===== src/rtl/gtxe2_chnl_cpll_seq_if.sv =====
// Control/status bundle between a CPLL power-up sequencer and its user.
// The master side drives start and forwards the raw PLL status lines. The
// slave side is the sequencer, which returns the PLL control pins and status.
interface gtxe2_chnl_cpll_seq_if;
    logic       start;
    logic       cplllock;
    logic       cpllrefclklost;
    logic       cpllpd;
    logic       cpllreset;
    logic       cplllocken;
    logic       done;
    logic       fail;
    logic [3:0] retries;

    modport master (
        output start, cplllock, cpllrefclklost,
        input  cpllpd, cpllreset, cplllocken, done, fail, retries
    );

    modport slave (
        input  start, cplllock, cpllrefclklost,
        output cpllpd, cpllreset, cplllocken, done, fail, retries
    );
endinterface


===== src/rtl/gtxe2_chnl_cpll_seq.sv =====
// GTXE2 channel PLL (CPLL) power-up and lock sequencer.
//
// Sequence: hold CPLLPD, then pulse CPLLRESET, then wait for CPLLLOCK.
// A timeout or a lost reference clock while waiting triggers a retry, up to
// MAX_RETRIES times; after that the block parks in FAIL until start or reset.
// One shared 20-bit down-counter times every state. A state entered with a
// load value N lasts exactly N cycles.
//
// Optional feature macro: GTXE2_CHNL_CPLL_SEQ_AUTORESTART_EN
//   defined   : losing lock while LOCKED restarts from RST with retries cleared
//   undefined : losing lock while LOCKED parks the block in FAIL
module gtxe2_chnl_cpll_seq #(
    parameter int unsigned PD_CYCLES    = 16,
    parameter int unsigned RESET_CYCLES = 8,
    parameter int unsigned LOCK_TIMEOUT = 4096,
    parameter int unsigned MAX_RETRIES  = 3
) (
    input  logic                        clk,
    input  logic                        reset,
    gtxe2_chnl_cpll_seq_if.slave        bus
);

    localparam logic [19:0] PD_LOAD   = 20'(PD_CYCLES);
    localparam logic [19:0] RST_LOAD  = 20'(RESET_CYCLES);
    localparam logic [19:0] LOCK_LOAD = 20'(LOCK_TIMEOUT);
    localparam logic [3:0]  RETRY_MAX = 4'(MAX_RETRIES);

    typedef enum logic [2:0] {
        S_IDLE,
        S_PD,
        S_RST,
        S_WAIT,
        S_LOCKED,
        S_FAIL
    } state_t;

    state_t      state_q, state_d;
    logic [19:0] cnt_q, cnt_d;
    logic [3:0]  retries_q, retries_d;

    // Two-flop synchronizers for the asynchronous PLL status inputs.
    logic        lk_meta_q, lk_meta_d;
    logic        lk_s_q, lk_s_d;
    logic        rl_meta_q, rl_meta_d;
    logic        rl_s_q, rl_s_d;

    // Registered outputs, computed from the next state.
    logic        cpllpd_q, cpllpd_d;
    logic        cpllreset_q, cpllreset_d;
    logic        cplllocken_q, cplllocken_d;
    logic        done_q, done_d;
    logic        fail_q, fail_d;

    // Counter value that marks the final cycle of a timed state.
    logic        cnt_last;
    // Lock is considered lost when the PLL drops lock or the refclk goes away.
    logic        lock_lost;

    // Saturating retry increment: never exceeds MAX_RETRIES, never wraps.
    function automatic logic [3:0] retry_inc(input logic [3:0] r);
        if (r >= RETRY_MAX) begin
            return RETRY_MAX;
        end
        return r + 4'd1;
    endfunction

    // Down-counter step that holds at zero once it gets there.
    function automatic logic [19:0] cnt_dec(input logic [19:0] c);
        if (c == 20'd0) begin
            return 20'd0;
        end
        return c - 20'd1;
    endfunction

    // Synchronizer next values: shift the raw inputs one stage per clock.
    always_comb begin
        lk_meta_d = bus.cplllock;
        lk_s_d    = lk_meta_q;
        rl_meta_d = bus.cpllrefclklost;
        rl_s_d    = rl_meta_q;
    end

    // Next-state, counter, retry and output decode.
    always_comb begin
        state_d   = state_q;
        cnt_d     = cnt_dec(cnt_q);
        retries_d = retries_q;
        cnt_last  = (cnt_q <= 20'd1);
        lock_lost = !lk_s_q || rl_s_q;

        case (state_q)
            S_IDLE: begin
                // Leaving IDLE is handled by the start override below.
                cnt_d = 20'd0;
            end
            S_PD: begin
                if (cnt_last) begin
                    state_d = S_RST;
                    cnt_d   = RST_LOAD;
                end
            end
            S_RST: begin
                if (cnt_last) begin
                    state_d = S_WAIT;
                    cnt_d   = LOCK_LOAD;
                end
            end
            S_WAIT: begin
                if (lk_s_q && !rl_s_q) begin
                    state_d = S_LOCKED;
                    cnt_d   = 20'd0;
                end else if (cnt_last || rl_s_q) begin
                    if (retries_q < RETRY_MAX) begin
                        retries_d = retry_inc(retries_q);
                        state_d   = S_RST;
                        cnt_d     = RST_LOAD;
                    end else begin
                        state_d = S_FAIL;
                        cnt_d   = 20'd0;
                    end
                end
            end
            S_LOCKED: begin
                cnt_d = 20'd0;
                if (lock_lost) begin
`ifdef GTXE2_CHNL_CPLL_SEQ_AUTORESTART_EN
                    retries_d = 4'd0;
                    state_d   = S_RST;
                    cnt_d     = RST_LOAD;
`else
                    state_d   = S_FAIL;
`endif
                end
            end
            S_FAIL: begin
                cnt_d = 20'd0;
            end
            default: begin
                state_d   = S_IDLE;
                cnt_d     = 20'd0;
                retries_d = 4'd0;
            end
        endcase

        // A start request overrides every other transition.
        if (bus.start) begin
            state_d   = S_PD;
            cnt_d     = PD_LOAD;
            retries_d = 4'd0;
        end

        cpllpd_d     = (state_d == S_IDLE) || (state_d == S_PD) || (state_d == S_FAIL);
        cpllreset_d  = (state_d == S_RST);
        cplllocken_d = (state_d == S_WAIT) || (state_d == S_LOCKED);
        fail_d       = (state_d == S_FAIL);
        // done rises one cycle after LOCKED is entered and drops on the same
        // edge that leaves LOCKED.
        done_d       = (state_q == S_LOCKED) && (state_d == S_LOCKED);
    end

    // State, counter, synchronizer and output registers with synchronous reset.
    always_ff @(posedge clk) begin
        if (reset) begin
            state_q      <= S_IDLE;
            cnt_q        <= 20'd0;
            retries_q    <= 4'd0;
            lk_meta_q    <= 1'b0;
            lk_s_q       <= 1'b0;
            rl_meta_q    <= 1'b0;
            rl_s_q       <= 1'b0;
            cpllpd_q     <= 1'b1;
            cpllreset_q  <= 1'b0;
            cplllocken_q <= 1'b0;
            done_q       <= 1'b0;
            fail_q       <= 1'b0;
        end else begin
            state_q      <= state_d;
            cnt_q        <= cnt_d;
            retries_q    <= retries_d;
            lk_meta_q    <= lk_meta_d;
            lk_s_q       <= lk_s_d;
            rl_meta_q    <= rl_meta_d;
            rl_s_q       <= rl_s_d;
            cpllpd_q     <= cpllpd_d;
            cpllreset_q  <= cpllreset_d;
            cplllocken_q <= cplllocken_d;
            done_q       <= done_d;
            fail_q       <= fail_d;
        end
    end

    assign bus.cpllpd     = cpllpd_q;
    assign bus.cpllreset  = cpllreset_q;
    assign bus.cplllocken = cplllocken_q;
    assign bus.done       = done_q;
    assign bus.fail       = fail_q;
    assign bus.retries    = retries_q;

endmodule


===== src/flat_wrapper.sv =====
// flat-port wrapper written by rule: the top's interface ports become plain ports
module gtxe2_chnl_cpll_seq_flat 
#(
    parameter int unsigned PD_CYCLES    = 16,
    parameter int unsigned RESET_CYCLES = 8,
    parameter int unsigned LOCK_TIMEOUT = 4096,
    parameter int unsigned MAX_RETRIES  = 3
)
  (clk, reset, bus_start, bus_cplllock, bus_cpllrefclklost, bus_cpllpd, bus_cpllreset, bus_cplllocken, bus_done, bus_fail, bus_retries);
  gtxe2_chnl_cpll_seq_if bus_i ();
  input  logic clk;
  input  logic reset;
  input wire logic [$bits(bus_i.start)-1:0] bus_start;
  input wire logic [$bits(bus_i.cplllock)-1:0] bus_cplllock;
  input wire logic [$bits(bus_i.cpllrefclklost)-1:0] bus_cpllrefclklost;
  output wire logic [$bits(bus_i.cpllpd)-1:0] bus_cpllpd;
  output wire logic [$bits(bus_i.cpllreset)-1:0] bus_cpllreset;
  output wire logic [$bits(bus_i.cplllocken)-1:0] bus_cplllocken;
  output wire logic [$bits(bus_i.done)-1:0] bus_done;
  output wire logic [$bits(bus_i.fail)-1:0] bus_fail;
  output wire logic [$bits(bus_i.retries)-1:0] bus_retries;
  assign bus_i.start = bus_start;
  assign bus_i.cplllock = bus_cplllock;
  assign bus_i.cpllrefclklost = bus_cpllrefclklost;
  assign bus_cpllpd = bus_i.cpllpd;
  assign bus_cpllreset = bus_i.cpllreset;
  assign bus_cplllocken = bus_i.cplllocken;
  assign bus_done = bus_i.done;
  assign bus_fail = bus_i.fail;
  assign bus_retries = bus_i.retries;
  gtxe2_chnl_cpll_seq #(.PD_CYCLES(PD_CYCLES), .RESET_CYCLES(RESET_CYCLES), .LOCK_TIMEOUT(LOCK_TIMEOUT), .MAX_RETRIES(MAX_RETRIES)) u_core (.clk(clk), .reset(reset), .bus(bus_i));
endmodule

===== config.mk =====
export PLATFORM = ihp-sg13g2
export DESIGN_NAME = gtxe2_chnl_cpll_seq_flat
export DESIGN_NICKNAME = d
export VERILOG_FILES = /design/src/rtl/gtxe2_chnl_cpll_seq_if.sv /design/src/rtl/gtxe2_chnl_cpll_seq.sv /design/src/flat_wrapper.sv
export SDC_FILE = /design/constraint.sdc
export NUM_CORES = 1
export LEC_CHECK = 0
export ABC_AREA = 1
export BUFFER_PORTS_ARGS = -buffer_cell sg13g2_buf_4
export CAP_MARGIN = 20
export CORE_MARGIN = 20
export CORE_UTILIZATION = 50
export CTS_CLUSTER_DIAMETER = 150
export DETAILED_ROUTE_END_ITERATION = 8
export GPL_TIMING_DRIVEN = 1
export MAX_ROUTING_LAYER = Metal4
export PLACE_DENSITY_LB_ADDON = 0.2
export SLEW_MARGIN = 20
export SYNTH_ARGS = -nofsm -noshare
export SYNTH_HDL_FRONTEND = slang
export SYNTH_SLANG_ARGS = --single-unit

===== constraint.sdc =====
create_clock -name clk -period 1.65 [get_ports clk]
set_input_delay 0.33 -clock clk [delete_from_list [all_inputs] [get_ports clk]]
set_output_delay 0.33 -clock clk [all_outputs]
set_load 0.005 [all_outputs]

===== ihp-sg13g2_excerpts/config.mk =====
# Excerpt of ihp-sg13g2/config.mk
# The design's config.mk overrides what is set with ?=.
export DONT_USE_CELLS += \
sg13g2_lgcp_1 \
sg13g2_sighold \
sg13g2_slgcp_1 \
sg13g2_dfrbp_2
export CORE_MARGIN ?= 17.5
export PLACE_DENSITY ?= 0.65
export MIN_ROUTING_LAYER    ?= Metal2
export MAX_ROUTING_LAYER    ?= Metal5

===== ihp-sg13g2_excerpts/tech.lef =====
# Excerpt of ihp-sg13g2/lef/sg13g2_tech.lef
LAYER Metal1
  TYPE ROUTING ;
  DIRECTION HORIZONTAL ;
  PITCH 0.42 ;
  WIDTH 0.16 ;
END Metal1
LAYER Metal2
  TYPE ROUTING ;
  DIRECTION VERTICAL ;
  PITCH 0.48 ;
  WIDTH 0.20 ;
END Metal2
LAYER Metal3
  TYPE ROUTING ;
  DIRECTION HORIZONTAL ;
  PITCH 0.42 ;
  WIDTH 0.20 ;
END Metal3
LAYER Metal4
  TYPE ROUTING ;
  DIRECTION VERTICAL ;
  PITCH 0.48 ;
  WIDTH 0.20 ;
END Metal4
LAYER Metal5
  TYPE ROUTING ;
  DIRECTION HORIZONTAL ;
  PITCH 0.42 ;
  WIDTH 0.20 ;
END Metal5
# Excerpt of ihp-sg13g2/lef/sg13g2_stdcell.lef
SITE CoreSite
  CLASS CORE ;
  SIZE 0.48 BY 3.78 ;
END CoreSite

===== ihp-sg13g2_excerpts/setRC.tcl =====
# Excerpt of ihp-sg13g2/setRC.tcl
# Resistance in kohm and capacitance in pF, per um of wire. Final timing uses extracted values instead.
set_layer_rc -layer Metal2 -resistance 2.53519E-03 -capacitance 1.69121E-04
set_layer_rc -layer Metal3 -resistance 1.54329E-03 -capacitance 1.82832E-04
set_layer_rc -layer Metal4 -resistance 6.31424E-04 -capacitance 1.66454E-04
set_layer_rc -layer Metal5 -resistance 6.84051E-04 -capacitance 8.57431E-05
set_wire_rc -signal -resistance 2.07259E-03 -capacitance 1.73072E-04
set_wire_rc -clock -resistance 2.48603E-03 -capacitance 1.44812E-04

===== ihp-sg13g2_excerpts/cells.lib =====
/* Parts of the Liberty data used for synthesis and timing (excerpt, values as in the source). It
   holds, for a selection of cell families, the type with the most instances after synthesis of run
   1. Some cells of the worst setup path after synthesis of run 1 are included. Delay tables are
   given for some arcs of that path. Further tables are examples, with their first few index points
   only. Other cells, attributes and tables are omitted. */
/* ihp-sg13g2/lib/sg13g2_stdcell_typ_1p20V_25C.lib */
library (sg13g2_stdcell_typ_1p20V_25C) {
  delay_model : table_lookup;
  capacitive_load_unit (1,pf);
  leakage_power_unit : "1pW";
  time_unit : "1ns";
  voltage_unit : "1V";
  input_threshold_pct_fall : 50;
  input_threshold_pct_rise : 50;
  nom_temperature : 25;
  nom_voltage : 1.2;
  output_threshold_pct_fall : 50;
  output_threshold_pct_rise : 50;
  slew_lower_threshold_pct_fall : 20;
  slew_lower_threshold_pct_rise : 20;
  slew_upper_threshold_pct_fall : 80;
  slew_upper_threshold_pct_rise : 80;
  operating_conditions (sg13g2_stdcell_typ_1p20V_25C) {
    process : 1;
    temperature : 25;
    voltage : 1.2;
  }
  power_lut_template (POWER_7x7ds1) {
    variable_1 : input_transition_time;
    variable_2 : total_output_net_capacitance;
  }
  lu_table_template (TIMING_DELAY_7x7ds1) {
    variable_1 : input_net_transition;
    variable_2 : total_output_net_capacitance;
  }
  power_lut_template (passive_POWER_7x1ds1) {
    variable_1 : input_transition_time;
  }
  cell (sg13g2_a21oi_1) {
    area : 9.072;
    cell_leakage_power : 114.477;
    pin (Y) {
      direction : "output";
      function : "!((A1*A2)+B1)";
    }
    pin (A1) {
      direction : "input";
      capacitance : 0.00301392;
    }
    pin (A2) {
      direction : "input";
      capacitance : 0.00304949;
    }
    pin (B1) {
      direction : "input";
      capacitance : 0.00287829;
    }
  }
  cell (sg13g2_dfrbpq_1) {
    area : 48.9888;
    cell_leakage_power : 510.516;
    pin (Q) {
      direction : "output";
      function : "IQ";
    }
    pin (CLK) {
      direction : "input";
      capacitance : 0.00276968;
      internal_power () {
        rise_power (passive_POWER_7x1ds1) {
          index_1 ("0.0186, 0.0966");
          values ( \
            "0.0110468, 0.0106605" \
          );
        }
      }
    }
    pin (D) {
      direction : "input";
      capacitance : 0.00141962;
    }
    pin (RESET_B) {
      direction : "input";
      capacitance : 0.00508666;
    }
    ff (IQ,IQN) {
      clear : "RESET_B'";
      clocked_on : "CLK";
      next_state : "D";
    }
  }
  cell (sg13g2_inv_1) {
    area : 5.4432;
    cell_leakage_power : 63.0032;
    pin (Y) {
      direction : "output";
      function : "!(A)";
    }
    pin (A) {
      direction : "input";
      capacitance : 0.00286745;
    }
  }
  cell (sg13g2_nand2_1) {
    area : 7.2576;
    cell_leakage_power : 81.2456;
    pin (Y) {
      direction : "output";
      function : "!(A*B)";
      internal_power () {
        related_pin : "B";
        rise_power (POWER_7x7ds1) {
          index_1 ("0.0186, 0.0966, 0.174");
          index_2 ("0.001, 0.0234, 0.039");
          values ( \
            "0.00191815, 0.00206323, 0.00203896", \
            "0.00176814, 0.00192937, 0.00193448", \
            "0.00188254, 0.00186873, 0.00190522" \
          );
        }
      }
    }
    pin (A) {
      direction : "input";
      capacitance : 0.00288593;
    }
    pin (B) {
      direction : "input";
      capacitance : 0.00297812;
    }
  }
  cell (sg13g2_nand2_2) {
    area : 10.8864;
    pin (Y) {
      direction : "output";
      function : "!(A*B)";
      timing () {
        related_pin : "A";
        timing_sense : negative_unate;
        timing_type : combinational;
        cell_rise (TIMING_DELAY_7x7ds1) {
          index_1 ("0.0186, 0.0966, 0.174, 0.3294, 0.6408, 1.263, 2.5074");
          index_2 ("0.001, 0.0468, 0.078, 0.1296, 0.216, 0.36, 0.6");
          values ( \
            "0.0204448, 0.0866931, 0.130066, 0.201709, 0.321519, 0.521535, 0.854174", \
            "0.0389719, 0.129352, 0.17423, 0.246253, 0.366263, 0.566894, 0.898911", \
            "0.0479238, 0.162963, 0.213153, 0.287989, 0.408361, 0.608127, 0.94122", \
            "0.0586559, 0.215349, 0.278572, 0.365618, 0.493871, 0.696396, 1.0294", \
            "0.0700427, 0.290943, 0.376267, 0.490198, 0.644725, 0.866484, 1.20814", \
            "0.0791267, 0.387389, 0.510154, 0.665455, 0.870482, 1.14542, 1.53377", \
            "0.0791996, 0.503868, 0.678895, 0.90381, 1.19155, 1.56492, 2.05927" \
          );
        }
      }
    }
    pin (A) {
      direction : "input";
      capacitance : 0.00559162;
    }
    pin (B) {
      direction : "input";
      capacitance : 0.00571313;
    }
  }
  cell (sg13g2_nor2_1) {
    area : 7.2576;
    cell_leakage_power : 82.9235;
    pin (Y) {
      direction : "output";
      function : "!(A+B)";
    }
    pin (A) {
      direction : "input";
      capacitance : 0.00304068;
    }
    pin (B) {
      direction : "input";
      capacitance : 0.00291906;
    }
  }
  cell (sg13g2_nor3_2) {
    area : 16.3296;
    pin (Y) {
      direction : "output";
      function : "!(A+B+C)";
      timing () {
        related_pin : "C";
        timing_sense : negative_unate;
        timing_type : combinational;
        cell_rise (TIMING_DELAY_7x7ds1) {
          index_1 ("0.0186, 0.0966, 0.174, 0.3294, 0.6408, 1.263, 2.5074");
          index_2 ("0.001, 0.0468, 0.078, 0.1296, 0.216, 0.36, 0.6");
          values ( \
            "0.0462979, 0.253526, 0.390759, 0.617562, 0.997037, 1.62928, 2.68308", \
            "0.0695274, 0.282839, 0.420789, 0.648393, 1.02916, 1.66096, 2.71514", \
            "0.0837911, 0.313448, 0.451341, 0.678827, 1.05892, 1.69223, 2.74592", \
            "0.103388, 0.372808, 0.514885, 0.74282, 1.1224, 1.75539, 2.80949", \
            "0.131708, 0.469908, 0.631673, 0.872589, 1.25616, 1.88833, 2.94145", \
            "0.171893, 0.606864, 0.806901, 1.08925, 1.50625, 2.1514, 3.20189", \
            "0.229713, 0.794729, 1.05377, 1.40776, 1.91268, 2.63493, 3.73142" \
          );
        }
      }
    }
    pin (A) {
      direction : "input";
      capacitance : 0.00575969;
    }
    pin (B) {
      direction : "input";
      capacitance : 0.0057518;
    }
    pin (C) {
      direction : "input";
      capacitance : 0.00557185;
    }
  }
}

After elaboration in Yosys (flattened, before gate mapping)
Index checks and enable logic that the tools add are counted.
- register bits after elaboration: 36
- bits of input ports: 5
- output and inout bits: 9
- word-level logic and storage cells: 77
- $add $sub $neg: 2
- muxes and demuxes: 29
- equality and inequality tests: 13
- reduce and logical (&&, ||, !) cells: 16
- magnitude comparators: 3
- bitwise logic cells: 1
- operator list (kind ; count):
    two-way mux 20 bit ; 6
    one-hot mux 20 bit (3 select lines) ; 1
    two-way mux 4 bit ; 6
    two-way mux 3 bit ; 7
    <= comparator 20 x 1 -> 1 bit, second input constant ; 1
    logical NOT 20 bit ; 1
    subtractor 20 x 1 -> 20 bit, second input constant ; 1
    one-hot mux 3 bit (5 select lines) ; 1
    == test 3 x 2 -> 1 bit, second input constant ; 4
    == test 3 bit, second input constant ; 4
    one-hot mux 4 bit (2 select lines) ; 1
    == test 3 x 1 -> 1 bit, second input constant ; 2
    logical NOT 3 bit ; 2
    two-way mux 1 bit ; 6
    logical OR 1 bit ; 5
    two-way mux 5 bit ; 1
    OR reduction 5 bit ; 1
    adder 4 x 1 -> 4 bit, second input constant ; 1
    greater-or-equal comparator 4 x 2 -> 1 bit, second input constant ; 1
    < comparator 4 x 2 -> 1 bit, second input constant ; 1
    != test 2 x 1 -> 1 bit, second input constant ; 2
    AND reduction 4 bit ; 1
    OR reduction 2 bit ; 2
    logical AND 1 bit ; 2
    3 further kinds ; 4

Longest topological paths before layout
Gate-level depths: netlist of run 1.
- depth in word-level cells: 11
- gate-level depth with buffers: 14

Worst setup path after synthesis of run 1
Ideal clock, no wire load.
- kind: register -> register
- from: register u_core.cnt_q[0]
- to: register u_core.cplllocken_q (netlist: u_core.bus.cplllocken)
- data arrival time: 1338 ps
- slack: 189 ps
- period minus slack after synthesis: 1461 ps
- setup time: 123 ps
- cell stages (with the launch flop): 12
- cell sequence: dfrbpq_1 -> nor3_2 -> nand3_1 -> nor3_2 -> nand3_1 -> nand2_2 -> nand2_2 -> nand2_1 -> nand2_2 -> a21oi_2 -> nand3_1 -> a21oi_1
- longest elaborated chain between the ends: 8
- elaborated cells between the ends (all ways): 11
- classes of those cells: order compare: 1; eq/ne: 2; mux: 6; reduce/logical: 2
- ends and longest elaborated chain (what ; RTL line ; RTL):
    start: declaration ; gtxe2_chnl_cpll_seq.sv:38 ; logic [19:0] cnt_q, cnt_d;
    start signal: assignment ; gtxe2_chnl_cpll_seq.sv:178 ; cnt_q <= cnt_d;
    <= comparator 20 x 1 -> 1 bit * ; gtxe2_chnl_cpll_seq.sv:88 ; cnt_last = (cnt_q <= 20'd1);
    logical OR 1 bit ; gtxe2_chnl_cpll_seq.sv:112 ; end else if (cnt_last || rl_s_q) begin
    two-way mux 3 bit ; gtxe2_chnl_cpll_seq.sv:112 ;
    two-way mux 3 bit ; gtxe2_chnl_cpll_seq.sv:109 ; if (lk_s_q && !rl_s_q) begin
    one-hot mux 3 bit (5 select lines) * ; gtxe2_chnl_cpll_seq.sv:91 ; case (state_q)
    two-way mux 3 bit * ; gtxe2_chnl_cpll_seq.sv:146 ; if (bus.start) begin
    == test 3 x 2 -> 1 bit / == test 3 bit (equally long branches) ; gtxe2_chnl_cpll_seq.sv:154 ; cplllocken_d = (state_d == S_WAIT) || (state_d == S_LOCKED);
    logical OR 1 bit * ; gtxe2_chnl_cpll_seq.sv:154 ;
    end signal: assignment ; gtxe2_chnl_cpll_seq.sv:186 ; cplllocken_q <= cplllocken_d;
    end: declaration ; gtxe2_chnl_cpll_seq.sv:50 ; logic cplllocken_q, cplllocken_d;
Every way passes the cells marked *; elsewhere a longest branch is shown, timed or not.
A chain may end at the register's enable or synchronous reset.

Worst setup path in the final report of run 1
- from: register u_core.cnt_q[4]
- to: register u_core.cplllocken_q (netlist: u_core.bus.cplllocken)
The elaborated chain is that of the path after synthesis.

Use of the excerpt's cells after synthesis of run 1
- cells by type (cell type ; count ; area of all instances (um^2)):
    dfrbpq_1 ; 34 ; 1665.6
    nand2_1 ; 31 ; 225.0
    nor2_1 ; 26 ; 188.7
    inv_1 ; 23 ; 125.2
    a21oi_1 ; 22 ; 199.6
    nand2_2 ; 5 ; 54.4
    nor3_2 ; 2 ; 32.7
    types not in the excerpt (17) ; 51 ; 513.5
    total ; 194 ; 3004.6

Cell delays on the worst setup path before layout of run 1
Ideal clock, no wire load.
- kind: register -> register
- launch clock arrival: 0.0000 ns
- arcs (cell type ; pins ; edges ; slew at the input (ns) ; load (pF) ; arc delay (ns)):
    dfrbpq_1 ; CLK -> Q ; rise -> fall ; 0.0000 ; 0.0207 ; 0.1934
    nor3_2 ; A -> Y ; fall -> rise ; 0.0709 ; 0.0203 ; 0.1737
    nand3_1 ; C -> Y ; rise -> fall ; 0.1635 ; 0.0141 ; 0.1849
    nor3_2 ; C -> Y ; fall -> rise ; 0.1461 ; 0.0142 ; 0.1432
    nand3_1 ; A -> Y ; rise -> fall ; 0.1397 ; 0.0140 ; 0.1703
    nand2_2 ; A -> Y ; fall -> rise ; 0.1512 ; 0.0145 ; 0.0771
    nand2_2 ; A -> Y ; rise -> fall ; 0.0627 ; 0.0028 ; 0.0441
    nand2_1 ; A -> Y ; fall -> rise ; 0.0299 ; 0.0060 ; 0.0406
    nand2_2 ; B -> Y ; rise -> fall ; 0.0391 ; 0.0055 ; 0.0499
    a21oi_2 ; B1 -> Y ; fall -> rise ; 0.0396 ; 0.0149 ; 0.0896
    nand3_1 ; A -> Y ; rise -> fall ; 0.0921 ; 0.0059 ; 0.1000
    a21oi_1 ; A1 -> Y ; fall -> rise ; 0.0838 ; 0.0014 ; 0.0709
- data arrival time: 1.3379 ns
- required time: 1.5270 ns
- slack: 0.1891 ns

==> results of run 1 <==
==> cells in the mapped netlist <==
library cell and count:
nor4_1 2, a21oi_2 1, buf_1 2, inv_1 23, nor2_1 26, nor3_2 2, dfrbpq_1 34, nand2b_1 5
nand2_1 31, nor2b_1 6, nand4_1 1, a21oi_1 22, nand3_1 10, buf_8 1, xor2_1 3, tielo 1
and2_1 1, nor2b_2 2, nor3_1 8, nand3b_1 1, xnor2_1 1, o21ai_1 5, tiehi 1, nand2_2 5
==> cell usage in the layout, fill, tap and decap left out, drive strengths merged <==
master / instances
nand4: 1
nor2b: 8
buf: 39
dfrbpq: 34
nand2b: 5
nor2: 26
xnor2: 1
inv: 29
tiehi: 34
nand2: 36
xor2: 3
nor3: 10
o21ai: 5
nand3: 10
nor4: 2
a21oi: 23
nand3b: 1
and2: 1
tielo: 2
==> cells by family after synthesis <==
group | share of synthesized area, %
AND/OR/NAND/NOR | 28.1
buffers and inverters | 5.43
other | 0.483
flip-flops | 55.4
AO/OA/AOI/OAI | 8.64
XOR/XNOR | 1.93
==> registers in the layout, summed over array words and instances (netlist names) <==
register	count
u_core.rl_meta_q	1
u_core.lk_meta_q	1
u_core.bus.cpllpd	1
u_core.bus.retries	2
u_core.bus.cplllocken	1
u_core.cnt_q	20
u_core.bus.cpllreset	1
u_core.bus.fail	1
u_core.bus.done	1
u_core.state_q	3
u_core.lk_s_q	1
u_core.rl_s_q	1
==> metrics by stage <==
stage,setup TNS [ns],power [uW]
global placement,0,1280
finish,0,1690
CTS,0,1690
global route,-0.461,1760
floorplan,0,1240
detailed placement,0,1280
==> critical path, cell delays in order, from the launching register on <==
cell and delay [ns]:
dfrbpq_2 0.20, nor2_1 0.06, nand2_1 0.07, nor2b_2 0.09
nand3_1 0.13, nor3_2 0.12, nand3_1 0.17, nand4_1 0.10
buf_2 0.11, nand2_1 0.06, a21oi_2 0.13, nand3_1 0.13
a21oi_1 0.08
==> area by class of cell <==
class	instances	area [sq um]	area share, %
Sequential cell	34	1670	45.2
Multi-Input combinational cell	132	1170	31.6
Timing Repair Buffer	30	301	8.17
Tie cell	36	261	7.09
Clock buffer	9	131	3.54
Inverter	23	127	3.44
Clock inverter	6	32.7	0.886
==> routing by layer <==
metal	vias to the layer above	global-route usage (%)	wire, microns
Metal1	760	-	-
Metal2	582	11.0	2310
Metal3	22	8.30	2010
Metal4	0	0	139
Metal5	-	-	0
==> timing repair <==
item / CTS / global route
setup endpoints to repair: 0 / 15
gates resized for setup: 0 / 5
hold endpoints to repair: 0 / 0
setup buffers: 0 / 11
==> path summary, 6_finish.rpt <==
path | startpoint | to | slack [ns] | depth (start not counted)
max | u_core.cnt_q[4] | u_core.bus.cplllocken | 0.07 | 12
min | bus_cplllock | u_core.lk_meta_q | 0.26 | 2
max reg2reg | u_core.cnt_q[4] | u_core.bus.cplllocken | 0.07 | 12
min reg2reg | u_core.rl_meta_q | u_core.rl_s_q | 0.26 | 1
==> power groups by stage <==
stage	Sequential (uW)	Combinational, uW	Clock, uW
after floorplan	1150	95.4	0
after global placement	1150	126	0
after detailed placement	1150	126	0
after CTS	1140	128	425
after global routing	1140	161	463
final	1140	141	408
==> impl_metrics.py, run 1 <==
metrics = {
    "status": {
        "status": "complete, no violations",
    },
    "worst_setup_path": {
        "start_kind": "flip-flop",
        "path_max_fanout": 5,
        "cp.required_ns": 1.75,
        "critical_path_class": "flip-flop to flip-flop",
        "cp_data_arrival_time_ns": 1.67,
        "cp-end-kind": "flip-flop",
    },
    "power_and_ir_drop": {
        "p_int_uw": 1400,
        "switching_share_pct": 17.2,
        "p_clk_share_pct": 24.2,
        "peakVddDrop_uv": 4990,
        "pwr-share-comb_pct": 8.4,
        "power_density_mw_per_mm2": 458,
        "p_sw_uw": 291,
        "p_leak_uw": 0.136,
        "seq_power_share_pct": 67.5,
    },
    "place": {
        "hpwl_mm": 3.25,
        "gp_congestion": 0.589,
        "place_ws_ns": 0.0607,
        "io_buffers": 11,
        "place_area_sq_mm": 0.00343,
        "dp_cells": 244,
    },
    "floorplanning": {
        "die_w_microns": 118,
        "die-area_sq_mm": 0.0138,
        "core_sq_mm": 0.00555,
        "taps": 0,
        "rows": 19,
        "start_util_pct": 54.1,
        "die_h_microns": 118,
        "num_io_pins": 14,
    },
    "yosys": {
        "synth_top_cell_area_share_pct": 55.4,
        "synth_seq_area_share_pct": 55.4,
        "synth_cells": 194,
        "synth_top_cell_by_area": "dfrbpq_1",
        "ys_ff_latch": 34,
        "syn_area_sq_mm": 0.00300,
        "ys_warn_count": 1,
        "synth_cell_types": 24,
        "postSynthAreaPerCell_sq_um": 15.5,
        "synthTopCellsByArea": "dfrbpq_1 55%, nand2_1 7.5%, a21oi_1 6.6%",
    },
    "route": {
        "viasPerCell": 5.05,
        "vias": 1364,
        "drc": 0,
        "wire_per_inst_microns": 16.5,
        "first_iter_violations": 82,
        "ant_nets": 0,
        "routed_wl_mm": 4.45,
        "first_pass_iters": 4,
    },
    "sta": {
        "max_freq_ghz": 0.634,
        "finalSetupViolations": 0,
        "setup_ws_ns": 0.0722,
        "fin_worst_hold_slack_ns": 0.260,
        "drv_fanout": 0,
        "period_needed_ns": 1.58,
        "slew_viol_final": 0,
        "worstMarginPinSlew_ns": 0.237,
        "hold_violations": 0,
        "slew_headroom_pct": 90.6,
        "min_period_over_period_pct": 95.6,
        "finClkSkew_ns": 0.00431,
    },
    "global_route": {
        "grt_pass1_vias": 1356,
        "grt_use_total_pct": 6.63,
        "grt_max_degree": 9,
        "grt_overflow": 0,
        "grt_pass1_wl_mm": 7.15,
        "grt_antenna_before_repair": 0,
    },
    "cts": {
        "clk_path_buf_depth": 2,
        "path_clk_slew_ns": 0.04,
        "insertion_delay_ns": 0.22,
        "cts_hold_buf": 0,
        "htree_levels": 3,
        "root_buffer": "buf_4",
        "cts.sinks": 34,
        "cts_tree": "done",
        "cts_buffers": 9,
    },
    "layout": {
        "antenna_cells": 0,
        "final_area_sq_mm": 0.00369,
        "fill_cells": 265,
        "areaGrowthSynthToFinish_pct": 22.7,
        "drive_gt1_share_pct": 13.0,
        "final_core_util_pct": 66.4,
        "stdcell_count": 270,
        "nNetsFinal": 271,
    },
    "job": {
        "maxCapViolCount": 0,
    },
    "worst_hold_path": {
        "hp-class": "input pin to flip-flop",
    },
}
Note: power is estimated with default switching activity, not from simulation.
==> inputs of run 2 (changes only) <==
--- a/config.mk
+++ b/config.mk
@@ -8,7 +8,7 @@
 export ABC_AREA = 1
 export BUFFER_PORTS_ARGS = -buffer_cell sg13g2_buf_4
 export CAP_MARGIN = 20
-export CORE_MARGIN = 20
+export CORE_MARGIN = 17
 export CORE_UTILIZATION = 50
 export CTS_CLUSTER_DIAMETER = 150
 export DETAILED_ROUTE_END_ITERATION = 8
==> impl_metrics.py, run 2 (synthesized netlist as in run 1, its figures left out) <==
metrics = {
    "status": {
        "status": "complete, no violations",
    },
    "worst_setup_path": {
        "cp-end-kind": "flip-flop",
        "cp_data_arrival_time_ns": 1.58,
        "cp.required_ns": 1.75,
        "cpMostUsedCell": "nand3_1",
        "path_cells": "nor2_1 -> nand2_1 -> nor2b_2 -> nand3_1 -> nor3_2 -> nand3_1 -> buf_4 -> nand4_1 -> buf_1 -> nand2_1 -> a21oi_2 -> nand3_1 -> a21oi_1",
        "critical_path_class": "flip-flop to flip-flop",
        "cpMaxStageDelayCell": "dfrbpq_1",
        "start_kind": "flip-flop",
        "cp_top_family": "simple AND/OR/NAND/NOR gates",
        "path_buf_inv": 2,
        "worst_path_largest_cell_delay_ns": 0.20,
        "path_max_fanout": 4,
    },
    "global_route": {
        "grt_overflow": 0,
        "grt_antenna_before_repair": 0,
        "grt_max_degree": 9,
        "grt_use_total_pct": 7.45,
        "grt_pass1_wl_mm": 7.14,
        "grt_pass1_vias": 1321,
    },
    "cts": {
        "root_buffer": "buf_4",
        "cts_tree": "done",
        "path_clk_slew_ns": 0.04,
        "cts_hold_buf": 0,
        "cts_buffers": 9,
        "cts_resized": 0,
        "htree_levels": 3,
        "cts.sinks": 34,
        "insertion_delay_ns": 0.23,
        "clk_path_buf_depth": 2,
    },
    "route": {
        "ant_nets": 0,
        "dr_wl_metal3_mm": 1.70,
        "viasPerCell": 4.91,
        "first_pass_iters": 4,
        "routed_wl_mm": 4.25,
        "vias": 1311,
        "drc": 0,
        "metal2_length_mm": 2.49,
        "wire_per_inst_microns": 15.9,
        "wl_metal4_microns": 58,
        "first_iter_violations": 55,
    },
    "power_and_ir_drop": {
        "peakVddDrop_uv": 2720,
        "p_leak_uw": 0.147,
        "power_density_mw_per_mm2": 461,
    },
    "place": {
        "hpwl_mm": 3.23,
        "place_area_sq_mm": 0.00344,
        "place_ws_ns": 0.135,
        "gp_congestion": 0.582,
        "io_buffers": 11,
    },
    "sta": {
        "setup_ws_ns": 0.163,
        "slew_viol_final": 0,
        "finalSetupViolations": 0,
        "drv_fanout": 0,
        "hold_violations": 0,
        "slew_headroom_pct": 90.4,
        "finClkSkew_ns": 0.00791,
        "max_freq_ghz": 0.673,
        "period_needed_ns": 1.49,
        "worstMarginPinSlew_ns": 0.240,
        "min_period_over_period_pct": 90.1,
    },
    "layout": {
        "largest_register": "u_core.cnt_q",
        "drive_gt1_share_pct": 12.0,
        "final_area_sq_mm": 0.00367,
        "final_core_util_pct": 63.2,
        "nNetsFinal": 268,
        "layout_common_cells": "34 x dfrbpq_1, 34 x tiehi, 31 x nand2_1",
        "antenna_cells": 0,
        "areaGrowthSynthToFinish_pct": 22.0,
        "largest_register_ffs": 20,
    },
    "floorplanning": {
        "start_util_pct": 51.7,
        "die-area_sq_mm": 0.0124,
        "die_w_microns": 112,
        "rows": 20,
        "core_sq_mm": 0.00581,
        "die_h_microns": 112,
        "num_io_pins": 14,
        "taps": 0,
    },
    "worst_hold_path": {
        "hp-class": "input pin to flip-flop",
    },
    "job": {
        "maxCapViolCount": 0,
    },
}
-- run 2: path summary, 6_finish.rpt --
| check | from | to | slack [ns] | cells past startpoint |
|---|---|---|---|---|
| hold reg to reg | u_core.rl_meta_q | u_core.rl_s_q | 0.26 | 1 |
| hold / removal | bus_cpllrefclklost | u_core.rl_meta_q | 0.26 | 2 |
| setup / recovery | u_core.cnt_q[4] | u_core.bus.cplllocken | 0.16 | 13 |
| setup reg to reg | u_core.cnt_q[4] | u_core.bus.cplllocken | 0.16 | 13 |
-- run 2: through the flow --
| step | setup TNS, ns | hold slack [ns] | cells | total power [uW] |
|---|---|---|---|---|
| final | 0 | 0.258 | 267 | 1690 |
| after global placement | 0 | 0.248 | 244 | 1280 |
| after detailed placement | 0 | 0.251 | 244 | 1280 |
| after CTS | 0 | 0.246 | 259 | 1690 |
| after floorplan | 0 | 0.243 | 228 | 1240 |
| after global routing | -0.00776 | 0.231 | 267 | 1760 |
-- run 2: power by group --
part | switching [uW] | internal, uW | total (uW)
Sequential | 6.86 | 1130 | 1140
Clock | 201 | 210 | 411
Combinational | 86.2 | 55.5 | 142
-- run 2: per-layer routing --
metal	vias up	track usage, %	share of wire [%]
Metal1	753	-	-
Metal2	540	14.5	59
Metal3	18	7.72	40
Metal4	0	0	1.4
Metal5	-	-	0
-- run 2: area by class of cell --
type	instances	area, sq um
tie cells	36	261
clock inverters	6	32.7
inverters	23	125
clock buffers	9	131
fillers	323	2140
multi-input cells	132	1160
repair buffers	27	290
flip-flops and latches	34	1670
-- run 2: timing repair --
action	in CTS	in global routing
setup buffers	0	8
endpoints found under the hold margin	0	0
setup endpoints to repair	0	17
==> inputs of run 3 (changes only) <==
==> constraint.sdc (replaced) <==
create_clock -name clk -period 1.4 [get_ports clk]
set_input_delay 0.28 -clock clk [delete_from_list [all_inputs] [get_ports clk]]
set_output_delay 0.28 -clock clk [all_outputs]
set_load 0.005 [all_outputs]
==> impl_metrics.py, run 3 (synthesized netlist as in run 1, its figures left out) <==
metrics = {
    "sta": {
        "drv_fanout": 0,
        "grt_setup_unrepaired": "yes",
        "worstMarginPinSlew_ns": 0.213,
        "slew_viol_final": 0,
        "finClkSkew_ns": 0.00581,
        "hold_violations": 0,
        "setup_ws_ns": -0.0121,
        "period_needed_ns": 1.41,
        "finalSetupViolations": 3,
        "max_freq_ghz": 0.708,
        "slew_headroom_pct": 91.5,
        "min_period_over_period_pct": 101,
    },
    "cts": {
        "htree_levels": 3,
        "cts.sinks": 34,
        "clk_path_buf_depth": 2,
        "cts_hold_buf": 0,
        "cts_tree": "done",
        "cts_buffers": 9,
        "root_buffer": "buf_4",
        "insertion_delay_ns": 0.23,
        "path_clk_slew_ns": 0.04,
    },
    "worst_setup_path": {
        "cpMaxStageDelayCell": "dfrbpq_1",
        "start_kind": "flip-flop",
        "critical_path.endpoint": "u_core.bus.cpllreset",
        "worstRegToRegCells": 14,
        "cpMostUsedCell": "nand3_1",
        "r2r_end": "u_core.bus.cpllreset",
        "cp_data_arrival_time_ns": 1.52,
        "r2r_setup_slack_ns": -0.01,
        "path_cells": "nor2_2 -> nand2_2 -> nor2b_2 -> nand3_1 -> nor3_2 -> nand3_1 -> buf_4 -> nand3_1 -> nand2_2 -> nand3_1 -> nand3_1 -> buf_1 -> inv_2 -> nor3_2",
        "critical_path_class": "flip-flop to flip-flop",
        "worst_path_largest_cell_delay_ns": 0.19,
        "cp-end-kind": "flip-flop",
        "cp.required_ns": 1.51,
        "timing.rr.start": "u_core.cnt_q[3]",
        "path_max_fanout": 4,
        "setup.worst_path.start": "u_core.cnt_q[3]",
    },
    "layout": {
        "areaGrowthSynthToFinish_pct": 33.3,
        "nNetsFinal": 285,
        "multiInputGateArea_sq_mm": 0.00130,
        "layout_commonest_cell": "tiehi",
        "antenna_cells": 0,
        "regArea_sq_mm": 0.00168,
        "stdcell_count": 284,
        "layout_common_cells": "34 x tiehi, 28 x dfrbpq_1, 24 x nand2_1, 24 x buf_1, 23 x inv_1",
        "final_core_util_pct": 69.0,
        "fill_cells": 309,
        "largest_register": "u_core.cnt_q",
        "largest_register_ffs": 20,
        "drive_gt1_share_pct": 28.5,
    },
    "floorplanning": {
        "rows": 20,
        "num_io_pins": 14,
        "die_w_microns": 112,
        "taps": 0,
        "die-area_sq_mm": 0.0124,
        "die_h_microns": 112,
        "start_util_pct": 51.7,
        "core_sq_mm": 0.00581,
    },
    "route": {
        "routed_wl_mm": 4.79,
        "first_iter_violations": 64,
        "drc": 0,
        "first_pass_iters": 4,
        "viasPerCell": 4.76,
        "ant_nets": 0,
        "wire_per_inst_microns": 16.8,
        "vias": 1352,
    },
    "job": {
        "maxCapViolCount": 0,
    },
    "global_route": {
        "grt_antenna_before_repair": 0,
        "grt_pass1_vias": 1388,
        "grt_max_degree": 9,
        "metal4_usage_pct": 0,
        "grt_pass1_wl_mm": 7.56,
        "grtUsagemetal2_pct": 15.2,
        "metal3_usage_pct": 8.27,
        "grt_overflow": 0,
        "grt_use_total_pct": 7.87,
        "grt-busiest-layer": "Metal2",
    },
    "place": {
        "io_buffers": 11,
        "gp_congestion": 0.566,
        "hpwl_mm": 3.40,
        "dp_cells": 254,
    },
    "power_and_ir_drop": {
        "p_leak_uw": 0.129,
        "power_density_mw_per_mm2": 511,
        "peakVddDrop_uv": 3470,
    },
    "status": {
        "status": "finished with violations",
        "violations": "setup timing",
    },
    "worst_hold_path": {
        "hp-class": "input pin to flip-flop",
    },
}
==> run 3: cell count changes in the layout (fill, tap and decap cells not counted), moves of 6 or more <==
cell / before / now
inv_2: 0 / 6
nand2_1: 31 / 24
nand2_2: 5 / 12
dfrbpq_2: 0 / 6
dfrbpq_1: 34 / 28
a21oi_1: 22 / 10
nor2_2: 0 / 9
a21oi_2: 1 / 13
buf_1: 14 / 24
inv_1: 29 / 23
nor2_1: 26 / 17
==> run 3: how the worst min path moves through the flow <==
stage | startpoint | end | slack, ns | cells past startpoint
floorplan | u_core.lk_meta_q | u_core.lk_s_q | 0.24 | 1
global placement | u_core.lk_meta_q | u_core.lk_s_q | 0.25 | 1
detailed placement | u_core.lk_meta_q | u_core.lk_s_q | 0.26 | 1
CTS | bus_cpllrefclklost | u_core.rl_meta_q | 0.20 | 2
global route | bus_cplllock | u_core.lk_meta_q | 0.18 | 2
finish | bus_cpllrefclklost | u_core.rl_meta_q | 0.21 | 2
==> run 3: per-stage QoR <==
step / setup slack [ns] / TNS (ns) / power, uW / hold slack [ns] / instance area [sq um]
2_1_floorplan: -0.0412 / -0.431 / 1470 / 0.243 / 3270
3_3_place_gp: 0.0106 / 0 / 1520 / 0.248 / 3570
4_1_cts: -0.0112 / -0.0112 / 2030 / 0.200 / 3820
6_report: -0.0121 / -0.0224 / 2040 / 0.207 / 4000
3_5_place_dp: -0.0394 / -0.0846 / 1520 / 0.258 / 3570
5_1_grt: -0.144 / -2.45 / 2140 / 0.182 / 4000
==> run 3: worst max-delay path, delay by kind of cell, from the launching register on <==
family / cells / cell delay, ns
buf+inv: 3 / 0.25
flops: 1 / 0.19
simple gates: 11 / 0.88
==> run 3: final cells by class <==
class,instances,share of cell area (%)
flip-flops and latches,34,41.9
multi-input cells,132,32.5
repair buffers,44,11.6
tie cells,36,6.52
inverters,23,3.40
clock buffers,9,3.26
clock inverters,6,0.816
==> run 3: layer usage <==
metal / wire [microns] / up-vias / part of all wire [%]
Metal4: 55 / 0 / 1.1
Metal2: 2940 / 544 / 62
Metal5: 0 / - / 0
Metal3: 1790 / 14 / 37
Metal1: - / 794 / -
==> run 3: power breakdown <==
| group | internal (uW) | switching, uW |
|---|---|---|
| combinational | 92.0 | 130 |
| sequential | 1330 | 6.96 |
| clock | 248 | 234 |
| total | 1670 | 370 |
==> run 3: what timing repair did <==
action,in CTS,in global routing
resized for setup,1,39
pin swaps,4,13
endpoints found under the setup margin,6,30
setup buffers,12,9
